**src/rtl/tmr_pkg.sv**
```systemverilog
// Shared types and constants for the triple-redundant record holding stage.
// Record geometry, controller state encoding and a 12-bit popcount helper.
package tmr_pkg;

  localparam int TMR_WORDS  = 12;
  localparam int TMR_WORD_W = 16;
  localparam int TMR_REC_W  = TMR_WORDS * TMR_WORD_W;

  typedef enum logic [1:0] {
    ST_EMPTY,
    ST_FULL,
    ST_SCRUB
  } tmr_state_e;

  function automatic logic [3:0] popcount12(input logic [TMR_WORDS-1:0] v);
    logic [3:0] cnt;
    cnt = '0;
    for (int i = 0; i < TMR_WORDS; i++) begin
      cnt = cnt + {3'b000, v[i]};
    end
    return cnt;
  endfunction

endpackage

```
**src/rtl/tmr_scrub_ctrl_voter.sv**
```systemverilog
// Combinational word-wise 2-of-3 majority voter over three 192-bit copies.
// A word whose three copies all differ is flagged and passes copy_a through.
module TMR_Voter
  import tmr_pkg::*;
(
  input  logic [TMR_REC_W-1:0] copy_a,
  input  logic [TMR_REC_W-1:0] copy_b,
  input  logic [TMR_REC_W-1:0] copy_c,
  output logic [TMR_REC_W-1:0] voted,
  output logic [TMR_WORDS-1:0] err_flags
);

  always_comb begin
    voted     = '0;
    err_flags = '0;
    for (int i = 0; i < TMR_WORDS; i++) begin
      logic [TMR_WORD_W-1:0] wa, wb, wc;
      wa = copy_a[i*TMR_WORD_W +: TMR_WORD_W];
      wb = copy_b[i*TMR_WORD_W +: TMR_WORD_W];
      wc = copy_c[i*TMR_WORD_W +: TMR_WORD_W];
      if ((wa == wb) || (wa == wc)) begin
        voted[i*TMR_WORD_W +: TMR_WORD_W] = wa;
      end else if (wb == wc) begin
        voted[i*TMR_WORD_W +: TMR_WORD_W] = wb;
      end else begin
        voted[i*TMR_WORD_W +: TMR_WORD_W] = wa;
        err_flags[i] = 1'b1;
      end
    end
  end

endmodule

```
**src/rtl/tmr_scrub_ctrl.sv**
```systemverilog
// Triple-redundant holding stage for one 192-bit record with periodic scrubbing.
// Optional fault-injection ports are enabled by defining TMR_FAULT_INJECT_EN.
//
// state    | meaning
// ST_EMPTY | no record held, accepting input
// ST_FULL  | record presented downstream, scrub timer running
// ST_SCRUB | one-cycle vote writeback into all three copies
module tmr_scrub_ctrl
  import tmr_pkg::*;
#(
  parameter int SCRUB_PERIOD = 1024,
  parameter int CNT_W        = 16
) (
  input  logic                 clk,
  input  logic                 rst_n,
  input  logic                 in_valid,
  output logic                 in_ready,
  input  logic [TMR_REC_W-1:0] in_data,
  output logic                 out_valid,
  input  logic                 out_ready,
  output logic [TMR_REC_W-1:0] out_data,
  output logic [CNT_W-1:0]     corr_cnt,
  output logic                 uncorr_sticky,
  output logic [TMR_WORDS-1:0] last_err_flags,
  input  logic                 clr_stat
`ifdef TMR_FAULT_INJECT_EN
  ,
  input  logic                 inj_valid,
  input  logic [1:0]           inj_copy,
  input  logic [TMR_REC_W-1:0] inj_mask
`endif
);

  localparam int TMR_W = (SCRUB_PERIOD > 2) ? $clog2(SCRUB_PERIOD) : 1;
  localparam logic [TMR_W-1:0] TIMER_TC = TMR_W'(SCRUB_PERIOD - 1);
  localparam int SUM_W = CNT_W + 4;
  localparam logic [SUM_W-1:0] CNT_MAX = SUM_W'({CNT_W{1'b1}});

  tmr_state_e state_q, state_d;
  logic [TMR_W-1:0]     timer_q;
  logic [TMR_REC_W-1:0] copy1_q, copy2_q, copy3_q;
  logic [TMR_REC_W-1:0] copy1_d, copy2_d, copy3_d;
  logic [TMR_REC_W-1:0] voted;
  logic [TMR_WORDS-1:0] err_flags;
  logic [TMR_REC_W-1:0] err_mask;
  logic [TMR_WORDS-1:0] mismatch;
  logic [TMR_WORDS-1:0] corrected;
  logic [SUM_W-1:0]     corr_sum;
  logic                 load, scrub_wb, timer_clr, timer_inc;
  logic                 handshake, vote_ev;

  TMR_Voter u_voter (
    .copy_a    (copy1_q),
    .copy_b    (copy2_q),
    .copy_c    (copy3_q),
    .voted     (voted),
    .err_flags (err_flags)
  );

  assign out_data = voted;

  always_ff @(posedge clk or negedge rst_n) begin
    if (!rst_n) state_q <= ST_EMPTY;
    else        state_q <= state_d;
  end

  always_comb begin
    state_d   = state_q;
    in_ready  = 1'b0;
    out_valid = 1'b0;
    load      = 1'b0;
    scrub_wb  = 1'b0;
    timer_clr = 1'b0;
    timer_inc = 1'b0;
    case (state_q)
      ST_EMPTY: begin
        in_ready = 1'b1;
        if (in_valid) begin
          load      = 1'b1;
          timer_clr = 1'b1;
          state_d   = ST_FULL;
        end
      end
      ST_FULL: begin
        out_valid = 1'b1;
        if (out_ready) begin
          state_d = ST_EMPTY;
        end else if (timer_q == TIMER_TC) begin
          state_d = ST_SCRUB;
        end else begin
          timer_inc = 1'b1;
        end
      end
      ST_SCRUB: begin
        out_valid = 1'b1;
        timer_clr = 1'b1;
        // A handshake in this cycle takes priority and the writeback is dropped.
        if (out_ready) begin
          state_d = ST_EMPTY;
        end else begin
          scrub_wb = 1'b1;
          state_d  = ST_FULL;
        end
      end
      default: state_d = ST_EMPTY;
    endcase
  end

  always_ff @(posedge clk or negedge rst_n) begin
    if (!rst_n)         timer_q <= '0;
    else if (timer_clr) timer_q <= '0;
    else if (timer_inc) timer_q <= timer_q + TMR_W'(1);
  end

  always_comb begin
    err_mask = '0;
    mismatch = '0;
    for (int i = 0; i < TMR_WORDS; i++) begin
      err_mask[i*TMR_WORD_W +: TMR_WORD_W] = {TMR_WORD_W{err_flags[i]}};
      mismatch[i] = !((copy1_q[i*TMR_WORD_W +: TMR_WORD_W] == copy2_q[i*TMR_WORD_W +: TMR_WORD_W]) &&
                      (copy2_q[i*TMR_WORD_W +: TMR_WORD_W] == copy3_q[i*TMR_WORD_W +: TMR_WORD_W]));
    end
  end

  // Uncorrectable words keep each copy's own contents during writeback.
  always_comb begin
    copy1_d = copy1_q;
    copy2_d = copy2_q;
    copy3_d = copy3_q;
    if (load) begin
      copy1_d = in_data;
      copy2_d = in_data;
      copy3_d = in_data;
    end else if (scrub_wb) begin
      copy1_d = (voted & ~err_mask) | (copy1_q & err_mask);
      copy2_d = (voted & ~err_mask) | (copy2_q & err_mask);
      copy3_d = (voted & ~err_mask) | (copy3_q & err_mask);
    end
`ifdef TMR_FAULT_INJECT_EN
    if (inj_valid && (state_q != ST_EMPTY)) begin
      case (inj_copy)
        2'd0:    copy1_d = copy1_d ^ inj_mask;
        2'd1:    copy2_d = copy2_d ^ inj_mask;
        2'd2:    copy3_d = copy3_d ^ inj_mask;
        default: ;
      endcase
    end
`endif
  end

  always_ff @(posedge clk or negedge rst_n) begin
    if (!rst_n) begin
      copy1_q <= '0;
      copy2_q <= '0;
      copy3_q <= '0;
    end else begin
      copy1_q <= copy1_d;
      copy2_q <= copy2_d;
      copy3_q <= copy3_d;
    end
  end

  assign handshake = out_valid & out_ready;
  assign vote_ev   = (state_q == ST_SCRUB) | handshake;
  assign corrected = mismatch & ~err_flags;
  assign corr_sum  = SUM_W'(corr_cnt) + SUM_W'(popcount12(corrected));

  always_ff @(posedge clk or negedge rst_n) begin
    if (!rst_n) begin
      corr_cnt       <= '0;
      uncorr_sticky  <= 1'b0;
      last_err_flags <= '0;
    end else if (clr_stat) begin
      corr_cnt       <= '0;
      uncorr_sticky  <= 1'b0;
      last_err_flags <= '0;
    end else if (vote_ev) begin
      corr_cnt       <= (corr_sum > CNT_MAX) ? CNT_W'(CNT_MAX) : CNT_W'(corr_sum);
      uncorr_sticky  <= uncorr_sticky | (|err_flags);
      last_err_flags <= err_flags;
    end
  end

endmodule

```
**config.mk**
```make
export PLATFORM = asap7
export DESIGN_NAME = tmr_scrub_ctrl
export DESIGN_NICKNAME = d
export VERILOG_FILES = /design/src/rtl/tmr_pkg.sv /design/src/rtl/tmr_scrub_ctrl_voter.sv /design/src/rtl/tmr_scrub_ctrl.sv
export SDC_FILE = /design/constraint.sdc
export NUM_CORES = 2
export LEC_CHECK = 0
export BUFFER_PORTS_ARGS = -buffer_cell BUFx4_ASAP7_75t_R
export CAP_MARGIN = 20
export CELL_PAD_IN_SITES_DETAIL_PLACEMENT = 1
export CELL_PAD_IN_SITES_GLOBAL_PLACEMENT = 1
export CORE_MARGIN = 1.5
export CORE_UTILIZATION = 30
export CORNER = BC
export DETAILED_ROUTE_END_ITERATION = 10
export PLACE_DENSITY = 0.68
export SYNTH_ARGS = -nofsm -noshare
export SYNTH_HDL_FRONTEND = slang
export SYNTH_HIERARCHICAL = 1
export SYNTH_MINIMUM_KEEP_SIZE = 0
export SYNTH_SLANG_ARGS = --single-unit
```
**constraint.sdc**
```tcl
# times in ps, capacitances in fF
create_clock -name clk -period 430 [get_ports clk]
set_input_delay 86 -clock clk [delete_from_list [all_inputs] [get_ports clk]]
set_output_delay 86 -clock clk [all_outputs]
set_load 1 [all_outputs]
```
**asap7_excerpts/config.mk**
```make
# Excerpt of asap7/config.mk
# A value set with ?= is a default, which the design's own settings replace.
export DONT_USE_CELLS          = *x1p*_ASAP7* *xp*_ASAP7*
export DONT_USE_CELLS          += SDF* ICG*
export IO_PLACER_H             ?= M4
export IO_PLACER_V             ?= M5
export PLACE_DENSITY ?= 0.60
export MIN_ROUTING_LAYER       ?= M2
export MIN_CLK_ROUTING_LAYER   ?= M4
export MAX_ROUTING_LAYER       ?= M7
```
**asap7_excerpts/tech.lef**
```lef
# Excerpt of asap7/lef/asap7_tech_1x_201209.lef
LAYER M1
  TYPE ROUTING ;
  DIRECTION VERTICAL ;
  PITCH 0.036 ;
  WIDTH 0.018 ;
END M1
LAYER M2
  TYPE ROUTING ;
  DIRECTION HORIZONTAL ;
  WIDTH 0.018 ;
  PITCH 0.045 0.036 ;
END M2
LAYER M3
  TYPE ROUTING ;
  DIRECTION VERTICAL ;
  PITCH 0.036 ;
  WIDTH 0.018 ;
END M3
LAYER M4
  TYPE ROUTING ;
  DIRECTION HORIZONTAL ;
  PITCH 0.048 ;
  WIDTH 0.024 ;
END M4
LAYER M5
  TYPE ROUTING ;
  DIRECTION VERTICAL ;
  PITCH 0.048 ;
  WIDTH 0.024 ;
END M5
LAYER M6
  TYPE ROUTING ;
  DIRECTION HORIZONTAL ;
  PITCH 0.064 ;
  WIDTH 0.032 ;
END M6
LAYER M7
  TYPE ROUTING ;
  DIRECTION VERTICAL ;
  PITCH 0.064 ;
  WIDTH 0.032 ;
  TYPE ROUTING ;
  DIRECTION VERTICAL ;
END M7
# Excerpt of asap7/lef/asap7sc7p5t_28_R_1x_220121a.lef
SITE asap7sc7p5t
  CLASS CORE ;
  SIZE 0.054 BY 0.270 ;
END asap7sc7p5t
```
**asap7_excerpts/setRC.tcl**
```tcl
# Excerpt of asap7/setRC.tcl
# kohm/um and fF/um, for estimates until the routed wires are extracted.
set_layer_rc -layer M2 -resistance 4.62311E-02 -capacitance 1.84542E-01
set_layer_rc -layer M3 -resistance 3.63251E-02 -capacitance 1.53955E-01
set_layer_rc -layer M4 -resistance 2.03083E-02 -capacitance 1.89434E-01
set_layer_rc -layer M5 -resistance 1.93005E-02 -capacitance 1.71593E-01
set_layer_rc -layer M6 -resistance 1.18619E-02 -capacitance 1.76146E-01
set_layer_rc -layer M7 -resistance 1.25311E-02 -capacitance 1.47030E-01
set_wire_rc -signal -resistance 3.23151E-02 -capacitance 1.73323E-01
set_wire_rc -clock -resistance 5.13971E-02 -capacitance 1.44549E-01
```
**asap7_excerpts/cells.lib**
```liberty
/* Parts of the Liberty data used for synthesis and timing (excerpt, values as in the source). It
   holds, for a selection of cell families, the type with the most total area after synthesis. It
   also covers part of the worst setup path after synthesis. Delay tables are given for some arcs of
   that path. Further tables are examples, with their first few index points only. All files have
   the units and conditions of the first. Other cells, attributes and tables are omitted. */
/* asap7/lib/NLDM/asap7sc7p5t_OA_RVT_FF_nldm_211120.lib.gz */
library (asap7sc7p5t_OA_RVT_FF_nldm_211120) {
  delay_model : table_lookup;
  capacitive_load_unit (1,ff);
  leakage_power_unit : "1pW";
  time_unit : "1ps";
  voltage_unit : "1V";
  nom_temperature : 0;
  nom_voltage : 0.77;
  operating_conditions (PVT_0P77V_0C) {
    process : 1;
    temperature : 0;
    voltage : 0.77;
  }
  cell (OA211x2_ASAP7_75t_R) {
    area : 0.11664;
    leakage_power () {
      value : 109.87;
    }
    pin (Y) {
      direction : output;
      function : "(A1 * B * C) + (A2 * B * C)";
    }
    pin (A1) {
      direction : input;
      capacitance : 0.541166;
      rise_capacitance : 0.536639;
      fall_capacitance : 0.541166;
    }
    pin (A2) {
      direction : input;
      capacitance : 0.570419;
      rise_capacitance : 0.570067;
      fall_capacitance : 0.570419;
    }
    pin (B) {
      direction : input;
      capacitance : 0.437017;
      rise_capacitance : 0.437017;
      fall_capacitance : 0.430291;
    }
    pin (C) {
      direction : input;
      capacitance : 0.447261;
      rise_capacitance : 0.447261;
      fall_capacitance : 0.439142;
    }
  }
}
/* asap7/lib/NLDM/asap7sc7p5t_SIMPLE_RVT_FF_nldm_211120.lib.gz */
library (asap7sc7p5t_SIMPLE_RVT_FF_nldm_250407) {
  lu_table_template (delay_template_7x7) {
    variable_1 : input_net_transition;
    variable_2 : total_output_net_capacitance;
  }
  cell (AND5x2_ASAP7_75t_R) {
    area : 0.2916;
    pin (Y) {
      direction : output;
      function : "(A * B * C * D * E)";
      timing () {
        related_pin : "A";
        timing_sense : positive_unate;
        timing_type : combinational;
        cell_rise (delay_template_7x7) {
          index_1 ("5, 10, 20, 40, 80, 160, 320");
          index_2 ("5.76, 11.52, 23.04, 46.08, 92.16, 184.32, 368.64");
          values ( \
            "29.0458, 38.1173, 54.2842, 85.0222, 145.834, 267.294, 510.147", \
            "30.2261, 39.3147, 55.47, 86.2086, 147.019, 268.502, 511.306", \
            "32.7199, 41.7832, 57.9742, 88.7098, 149.524, 271.005, 513.822", \
            "36.6275, 45.8264, 62.0563, 92.8348, 153.659, 275.142, 518.02", \
            "41.5817, 50.7573, 67.3416, 98.3746, 159.261, 280.666, 523.521", \
            "48.779, 57.8008, 74.1066, 105.326, 166.711, 288.158, 531.078", \
            "58.2703, 67.4005, 83.6924, 114.673, 175.896, 298.075, 540.975" \
          );
        }
      }
    }
    pin (A) {
      direction : input;
      capacitance : 1.08663;
      rise_capacitance : 1.08328;
      fall_capacitance : 1.08663;
    }
    pin (B) {
      direction : input;
      capacitance : 1.0386;
      rise_capacitance : 1.0386;
      fall_capacitance : 1.00759;
    }
    pin (C) {
      direction : input;
      capacitance : 1.07039;
      rise_capacitance : 1.07039;
      fall_capacitance : 1.03911;
    }
    pin (D) {
      direction : input;
      capacitance : 1.03709;
      rise_capacitance : 1.03709;
      fall_capacitance : 1.00225;
    }
    pin (E) {
      direction : input;
      capacitance : 1.02537;
      rise_capacitance : 1.02537;
      fall_capacitance : 0.990492;
    }
  }
  cell (NAND2x1_ASAP7_75t_R) {
    area : 0.08748;
    pin (Y) {
      direction : output;
      function : "(!A) + (!B)";
      timing () {
        related_pin : "B";
        timing_sense : negative_unate;
        timing_type : combinational;
        cell_fall (delay_template_7x7) {
          index_1 ("5, 10, 20, 40, 80, 160, 320");
          index_2 ("0.72, 1.44, 2.88, 5.76, 11.52, 23.04, 46.08");
          values ( \
            "5.07962, 6.60964, 9.56679, 15.401, 26.994, 50.1675, 96.4414", \
            "6.2146, 8.04685, 11.0664, 16.9149, 28.5445, 51.6913, 98.0291", \
            "7.52647, 9.95867, 13.8238, 19.9753, 31.6101, 54.7895, 101.113", \
            "9.01385, 12.2779, 17.3905, 25.3686, 37.7962, 60.9974, 107.375", \
            "10.4924, 14.7092, 21.5665, 32.2384, 48.427, 73.4517, 119.847", \
            "11.2839, 16.9624, 26.0131, 40.2937, 61.8858, 94.5008, 144.766", \
            "10.0819, 17.6799, 29.8127, 48.5209, 77.6413, 121.129, 186.739" \
          );
        }
      }
    }
    pin (A) {
      direction : input;
      capacitance : 1.07898;
      rise_capacitance : 1.07898;
      fall_capacitance : 1.04531;
    }
    pin (B) {
      direction : input;
      capacitance : 1.08055;
      rise_capacitance : 1.07894;
      fall_capacitance : 1.08055;
    }
  }
  cell (XOR2x2_ASAP7_75t_R) {
    area : 0.16038;
    cell_leakage_power : 157.72;
    leakage_power () {
      value : 157.72;
    }
    pin (Y) {
      direction : output;
      function : "(A * !B) + (!A * B)";
    }
    pin (A) {
      direction : input;
      capacitance : 0.995826;
      rise_capacitance : 0.918719;
      fall_capacitance : 0.995826;
    }
    pin (B) {
      direction : input;
      capacitance : 1.08174;
      rise_capacitance : 1.08174;
      fall_capacitance : 1.0752;
    }
  }
}
/* asap7/lib/NLDM/asap7sc7p5t_SEQ_RVT_FF_nldm_220123.lib */
library (asap7sc7p5t_SEQ_RVT_FF_nldm_220123) {
  power_lut_template (passive_power_template_7x1) {
    variable_1 : input_transition_time;
  }
  cell (DFFASRHQNx1_ASAP7_75t_R) {
    area : 0.37908;
    leakage_power () {
      value : 190.671;
    }
    pin (QN) {
      direction : output;
      function : "IQN";
    }
    pin (CLK) {
      direction : input;
      capacitance : 0.503152;
      rise_capacitance : 0.503152;
      fall_capacitance : 0.502958;
      internal_power () {
        when : "(!D * !RESETN * !SETN * !QN)";
        rise_power (passive_power_template_7x1) {
          index_1 ("5, 10");
          values ( \
            "0.3345, 0.32966" \
          );
        }
      }
    }
    pin (D) {
      direction : input;
      capacitance : 0.623429;
      rise_capacitance : 0.623429;
      fall_capacitance : 0.620511;
    }
    pin (RESETN) {
      direction : input;
      capacitance : 0.802909;
      rise_capacitance : 0.802909;
      fall_capacitance : 0.800303;
    }
    pin (SETN) {
      direction : input;
      capacitance : 1.16446;
      rise_capacitance : 1.16211;
      fall_capacitance : 1.16446;
    }
    ff (IQN,IQNN) {
      clear : "!SETN";
      clocked_on : "CLK";
      next_state : "!D";
      preset : "!RESETN";
    }
  }
}
```
======== Yosys cells after proc, flatten, opt, wreduce, memory -nomap -nowiden ========
Index checks and enable logic that the tools add are counted.
cells by class
  add/sub/neg operators ................... 13
  order comparisons ....................... 1
  eq/ne operators ......................... 41
  mux-type cells .......................... 78
  bitwise logic cells ..................... 13
  reduce and logical (&&, ||, !) cells .... 43
operator list
  kind                     count
  $mux W192                6
  $and A192 B192 Y192      4
  $eq A16 B16 Y1           36
  $or A192 B192 Y192       3
  $mux W16                 27
  $not A192 Y192           1
  $mux W1                  36
  $add A4 B1 Y4            8
  $mux W12                 2
  $mux W10                 2
  $add A16 B4 Y17          1
  $gt A17 B16 Y1 const B   1
  $and A12 B12 Y12         1
  $logic_and A1 B1 Y1      12
  $logic_not A1 Y1         12
  $logic_or A1 B1 Y1       12
  $not A12 Y12             1
  $reduce_or A12 Y1        1
  $add A10 B1 Y10 const B  1
  $eq A10 B10 Y1 const B   1
  $mux W2                  3
  $pmux W2 S3              1
  $reduce_bool A2 Y1       3
  $add A3 B1 Y4            1
  12 further kinds         13
word-level totals
  register bits ........................... 617
  logic and storage cells ................. 197

======== Logic depth before layout (Yosys ltp) ========
  word-level depth ........................ 21
  mapped depth ............................ 14

======== Modules after synthesis ========
The synthesis kept the hierarchy.
by module, submodules not included
  module          instances  cells an instance  area each (um2)  sequential area each (um2)
  tmr_scrub_ctrl  1          1547               195.591          88.326
  TMR_Voter       1          1179               157.945          0.000

======== Worst setup path before layout ========
OpenSTA, ideal clock, no wires.
  path type ............................... reg-to-reg
  start ................................... register copy2_q[64]
  end ..................................... register copy2_q[75]
  setup time .............................. 14.7 ps
  arrival ................................. 321.9 ps
  data required time ...................... 415.3 ps
  slack ................................... 93.5 ps
  cell stages (with the launch flop) ...... 14
  clock period less this slack ............ 336.5 ps
  path through ............................ DFFASRHQNx1 -> INVx1 -> XNOR2x1 -> AND4x1 -> AND5x2 -> NAND2x2 -> OA211x2 -> INVx1 -> AND4x1 -> BUFx2 -> NAND2x1 -> OA211x2 -> INVx1 -> OA21x2
on the way
  longest elaborated chain between the ends .. 8
  elaborated cells on any way between the ends .. 13
  those cells by class .................... eq/ne (2); mux (6); bitwise (4); reduce/logical (1)
ends and longest elaborated chain
  item                                           line                                                    RTL
  from (decl)                                    tmr_scrub_ctrl.sv:41                                    logic [TMR_REC_W-1:0] copy1_q, copy2_q, copy3_q;
  from (signal assigned)                         tmr_scrub_ctrl.sv:158                                   copy2_q <= copy2_d;
  $eq A16 B16 Y1 (on tied branches)              tmr_scrub_ctrl_voter.sv:23, tmr_scrub_ctrl_voter.sv:21
  $mux W1 or $logic_or A1 B1 Y1 (tied branches)  tmr_scrub_ctrl_voter.sv:23, tmr_scrub_ctrl_voter.sv:21
  $mux W1 (*)                                    tmr_scrub_ctrl_voter.sv:21                              if ((wa == wb) || (wa == wc)) begin
  net err_flags[4]                               tmr_scrub_ctrl.sv:44                                    logic [TMR_WORDS-1:0] err_flags;
  $not A192 Y192                                 tmr_scrub_ctrl.sv:136                                   copy2_d = (voted & ~err_mask) | (copy2_q & err_mask);
  $and A192 B192 Y192                            tmr_scrub_ctrl.sv:136
  $or A192 B192 Y192 (*)                         tmr_scrub_ctrl.sv:136
  $mux W192 (*)                                  tmr_scrub_ctrl.sv:134                                   end else if (scrub_wb) begin
  $mux W192 (*)                                  tmr_scrub_ctrl.sv:130                                   if (load) begin
The timed path passes the listed nets; every way through them passes the cells marked *. The select of a mux whose other input is x is not followed.
A chain may end at the register's enable or synchronous reset.

======== Final worst setup path ========
  start ................................... register copy2_q[179]
  end ..................................... output out_data[184]
on the way
  longest elaborated chain between the ends .. 3
  elaborated cells on any way between the ends .. 5
  those cells by class .................... eq/ne (2); mux (2); reduce/logical (1)
ends and longest elaborated chain
  item                                            line                                                    RTL
  $eq A16 B16 Y1 (on tied branches)               tmr_scrub_ctrl_voter.sv:23, tmr_scrub_ctrl_voter.sv:21
  $mux W16 or $logic_or A1 B1 Y1 (tied branches)  tmr_scrub_ctrl_voter.sv:23, tmr_scrub_ctrl_voter.sv:21
  $mux W16 (*)                                    tmr_scrub_ctrl_voter.sv:21
  to (decl)                                       tmr_scrub_ctrl.sv:21                                    output logic [TMR_REC_W-1:0] out_data,
Mark *: on every way between the ends. The rest lies on a longest branch, timed or not.

======== The excerpt's cells in the synthesized netlist ========
cells by type
  cell              count  area of all instances (um2)
  DFFASRHQNx1       233    88.326
  XOR2x2            387    62.067
  OA211x2           207    24.144
  NAND2x1           201    17.583
  AND5x2            24     6.998
  other types (32)  1674   154.417
  total             2726   353.536

======== Worst setup path after synthesis, arc by arc ========
OpenSTA, ideal clock, no wires.
start of the path
  path type ............................... reg-to-reg
  clock arrival at the launching flip-flop .. 0.0 ps
arc by arc
  cell         pins       edges         slew at the input (ps)  fanout  load capacitance (fF)  arc delay (ps)  arrival at the output (ps)
  DFFASRHQNx1  CLK to QN  rise to fall  0.0                     2       1.22                   37.7            37.7
  INVx1        A to Y     fall to rise  17.7                    8       8.59                   30.3            68.0
  XNOR2x1      A to Y     rise to rise  53.1                    1       0.61                   23.4            91.4
  AND4x1       C to Y     rise to rise  18.7                    1       1.08                   24.7            116.1
  AND5x2       A to Y     rise to rise  12.7                    8       7.42                   33.5            149.6
  NAND2x2      B to Y     rise to fall  29.5                    8       5.56                   15.4            165.0
  OA211x2      B to Y     fall to fall  20.4                    3       1.91                   31.4            196.4
  INVx1        A to Y     fall to rise  12.5                    1       0.61                   6.8             203.1
  AND4x1       C to Y     rise to rise  7.6                     5       3.89                   32.3            235.4
  BUFx2        A to Y     rise to rise  29.2                    10      10.79                  32.0            267.5
  NAND2x1      B to Y     rise to fall  35.0                    1       0.43                   7.4             274.9
  OA211x2      B to Y     fall to fall  10.1                    1       0.68                   25.7            300.6
  INVx1        A to Y     fall to rise  9.3                     1       0.64                   6.2             306.7
  OA21x2       B to Y     rise to rise  7.0                     1       0.62                   15.1            321.9
end of the path
  arrival ................................. 321.9 ps
  data required time ...................... 415.3 ps
  slack ................................... 93.5 ps

==> impl_metrics.sql <==
INSERT INTO impl_metrics (metric_group, metric, value, unit) VALUES
('run_status', 'status', 'finished, final reports clean', ''),
('layout', 'areaGrowthSynthToFinish', '17.7', '%'),
('timing', 'post-route-period-util', '97.6', '%'),
('global_routing', 'grt_pass1_wl', '13900', 'um'),
('yosys', 'yosysUniqueCellTypes', '37', ''),
('clocking', 'cts_buffer_depth', '3', ''),
('timing', 'hold_viol', '0', ''),
('place', 'io_buffer_count', '419', ''),
('global_routing', 'globalRouteOverflowTotal', '0', ''),
('clocking', 'cts_h_tree_depth', '1', ''),
('critical_path', 'worst-r2r-cell-count', '12', ''),
('yosys', 'yosys_register_bits', '233', ''),
('routing', 'finalWirelength', '9500', 'um'),
('critical_path', 'setup.worst_path.start_class', 'register', ''),
('floorplanning', 'die_area', '1390', 'sq um'),
('yosys', 'netlist.area_leader.share', '25.0', '%'),
('layout', 'area_occupied_by_multi_input_gates', '233', 'sq um'),
('timing', 'slew_violations', '0', ''),
('timing', 'worst_pin_slew', '216', 'ps'),
('timing', 'setup-tns-final', '0', 'ps'),
('min_path', 'hold_path.class', 'in -> reg', ''),
('floorplanning', 'number_of_rows_in_the_core_area', '126', ''),
('critical_path', 'reg2reg_to', 'copy1_q[25]', ''),
('yosys', 'synth_instances', '2726', ''),
('clocking', 'cts_sinks', '233', ''),
('clocking', 'cts_made_buffers', '18', ''),
('yosys', 'synth_top_cells_by_area', 'DFFASRHQNx1, XOR2x2, OA211x2, OA21x2, XNOR2x2', ''),
('timing', 'clock.fmax', '2380', 'MHz'),
('timing', 'holdWs', '32.3', 'ps'),
('routing', 'routed_via_density', '6.90', ''),
('min_path', 'whs_endpoint', 'copy1_q[27]', ''),
('critical_path', 'worst-r2r-setup-slack', '22', 'ps'),
('timing', 'worst_clock_skew', '8.50', 'ps'),
('layout', 'layout.nets', '3524', ''),
('global_routing', 'pin_count_of_the_biggest_net_entering_global_routing', '56', ''),
('yosys', 'synthesis.yosys.warnings', '33', ''),
('routing', 'detail_route.first_pass.iterations', '4', ''),
('clocking', 'cts_tree', 'built', ''),
('min_path', 'min_path_cells', '2', ''),
('floorplanning', 'core_area', '1170', 'sq um'),
('global_routing', 'globalRouteTotalUtil', '7.93', '%'),
('timing', 'timing.final.setup_violations', '0', ''),
('critical_path', 'endpoint_kind', 'output pin', ''),
('layout', 'fill_cells', '6914', ''),
('clocking', 'cts.hold.buffers_added', '0', ''),
('layout', 'post_route_cells_drive_above_1_share', '49.4', '%'),
('floorplanning', 'initial_utilization', '30.3', '%'),
('place', 'gp_congestion', '0.549', ''),
('min_path', 'min-delay-start', 'in_data[27]', ''),
('critical_path', 'slowest_delay', '45', 'ps'),
('clocking', 'clock-root-buffer', 'BUFx8', ''),
('critical_path', 'crit_arrival', '334', 'ps'),
('critical_path', 'family_with_the_most_delay_on_the_worst_path', 'simple AND/OR/NAND/NOR gates', ''),
('layout', 'seqCellArea', '88.3', 'sq um'),
('yosys', 'post_synthesis_sequential_area_ratio', '25.0', '%'),
('global_routing', 'grt_pass1_vias', '22969', ''),
('routing', 'detail_routed_net_length_per_standard_cell', '2.60', 'um'),
('floorplanning', 'floorplan.die.width', '37.3', 'um'),
('routing', 'remaining_drc_errors', '0', ''),
('layout', 'antenna_cells_inserted', '0', ''),
('routing', 'initialDrtViolationCount', '618', ''),
('yosys', 'netlist.top_cell.by_area', 'DFFASRHQNx1', ''),
('yosys', 'average_size_of_a_mapped_cell', '0.130', 'sq um'),
('power_and_ir_drop', 'pwr_density_cell', '23200', 'nW/um^2'),
('critical_path', 'cpMaxStageDelayCell', 'AND5x2', ''),
('critical_path', 'timing.rr.start', 'copy1_q[19]', ''),
('critical_path', 'critical_path.cell_chain', 'INVx1 -> XNOR2x1 -> AND4x1 -> AND5x2 -> NAND2x2 -> BUFx3 -> AO21x2 -> BUFx4', ''),
('yosys', 'area_of_the_mapped_netlist', '354', 'sq um'),
('routing', 'detailroute.via_count', '25161', ''),
('critical_path', 'critical_path_required', '344', 'ps'),
('critical_path', 'critical_path_peak_fanout', '17', '');
where the power goes:
group	leakage (nW)	internal [mW]	switching, mW
sequential	27.9	1.33	0.206
clock	7.03	0.437	0.366
combinational	233	4.40	2.91
cells in the mapped netlist:
library cell / n
OAI21x1: 6
OA211x2: 207
AND4x2: 12
BUFx2: 69
OR5x1: 42
XNOR2x2: 123
AO221x1: 2
AO21x2: 120
XNOR2x1: 75
TIELOx1: 1
FAx1: 7
INVx1: 446
OR3x1: 21
NOR3x1: 2
AND2x2: 37
AOI21x1: 3
BUFx3: 24
AO21x1: 100
BUFx4f: 5
AOI22x1: 1
NOR2x1: 12
AND4x1: 29
NAND2x1: 201
NAND2x2: 12
AND3x1: 198
OR2x2: 5
AOI221x1: 4
AOI211x1: 7
DFFASRHQNx1: 233
AND5x2: 24
XOR2x2: 387
OA21x2: 201
BUFx6f: 32
TIEHIx1: 1
OR3x2: 2
AND5x1: 4
OR4x1: 71
logic make-up (layout without fill, tap and decap cells):
group	count (synthesis)	in the layout	synth area share (%)
and+or+nand+nor	672	672	19.2
AOI/OAI and AO/OA	651	651	19.6
other	2	243	0.0247
buffers and inverters	576	941	9.02
adders and majority gates	7	7	0.404
xor gates and xnor gates	585	585	26.8
DFF	233	233	25.0
stage by stage:
| step | worst slack, ps | instances | total power [mW] | instance area [sq um] |
|---|---|---|---|---|
| global route | 0.138 | 3648 | 10.1 | 416 |
| global placement | 33.8 | 3615 | 8.88 | 408 |
| floorplan | 93.5 | 2967 | 7.69 | 364 |
| detailed placement | 31.2 | 3616 | 8.91 | 408 |
| CTS | 1.99 | 3648 | 9.75 | 416 |
| finish | 10.3 | 3648 | 9.66 | 416 |
worst max-delay path by stage:
| stage | startpoint | endpoint | depth (start not counted) |
|---|---|---|---|
| floorplan | copy2_q[64] | copy2_q[75] | 13 |
| finish | copy2_q[179] | out_data[184] | 8 |
| global route | copy2_q[147] | out_data[148] | 8 |
| detailed placement | copy1_q[19] | copy1_q[31] | 12 |
| CTS | copy2_q[104] | out_data[108] | 8 |
| global placement | copy1_q[19] | copy1_q[31] | 12 |
sequential cells by signal, summed over array words and instances (netlist names):
name and count:
copy1_q 65, timer_q 10, state_q 2, copy2_q 127, uncorr_sticky 1, corr_cnt 16
last_err_flags 12
layout by cell type (no fill, tap or decap), drive strengths merged, types with 28 or more instances in the layout:
cell	synthesis	routed
AND2	37	37
AND3	198	198
AND4	41	41
AND5	28	28
AO21	220	220
BUF	130	488
DFFASRHQN	233	233
INV	446	452
NAND2	213	213
OA21	201	201
OA211	207	207
OR4	71	71
OR5	42	42
TIEHI	1	236
XNOR2	198	198
XOR2	387	387
cell type report:
| type | instances | area share (%) |
|---|---|---|
| clock buffers | 25 | 1.58 |
| tie cells | 243 | 2.55 |
| well taps | 316 | 2.21 |
| multi-input cells | 1915 | 56.0 |
| clock inverters | 7 | 0.224 |
| flip-flops and latches | 233 | 21.2 |
| inverters | 446 | 4.75 |
| repair buffers | 463 | 11.4 |
layer usage:
layer  global-route usage (%)  wire [um]
M2                       18.2       3880
M6                          0          0
M4                       3.40        939
M7                          0          0
M3                       15.4       4360
M5                       1.63        320
repair_timing:
action                                  CTS  global route
endpoints found under the setup margin    1            41
resized for setup                         1            18
setup buffers                             0             0
cloned                                    0             0
(Power assumes the default switching activity.)
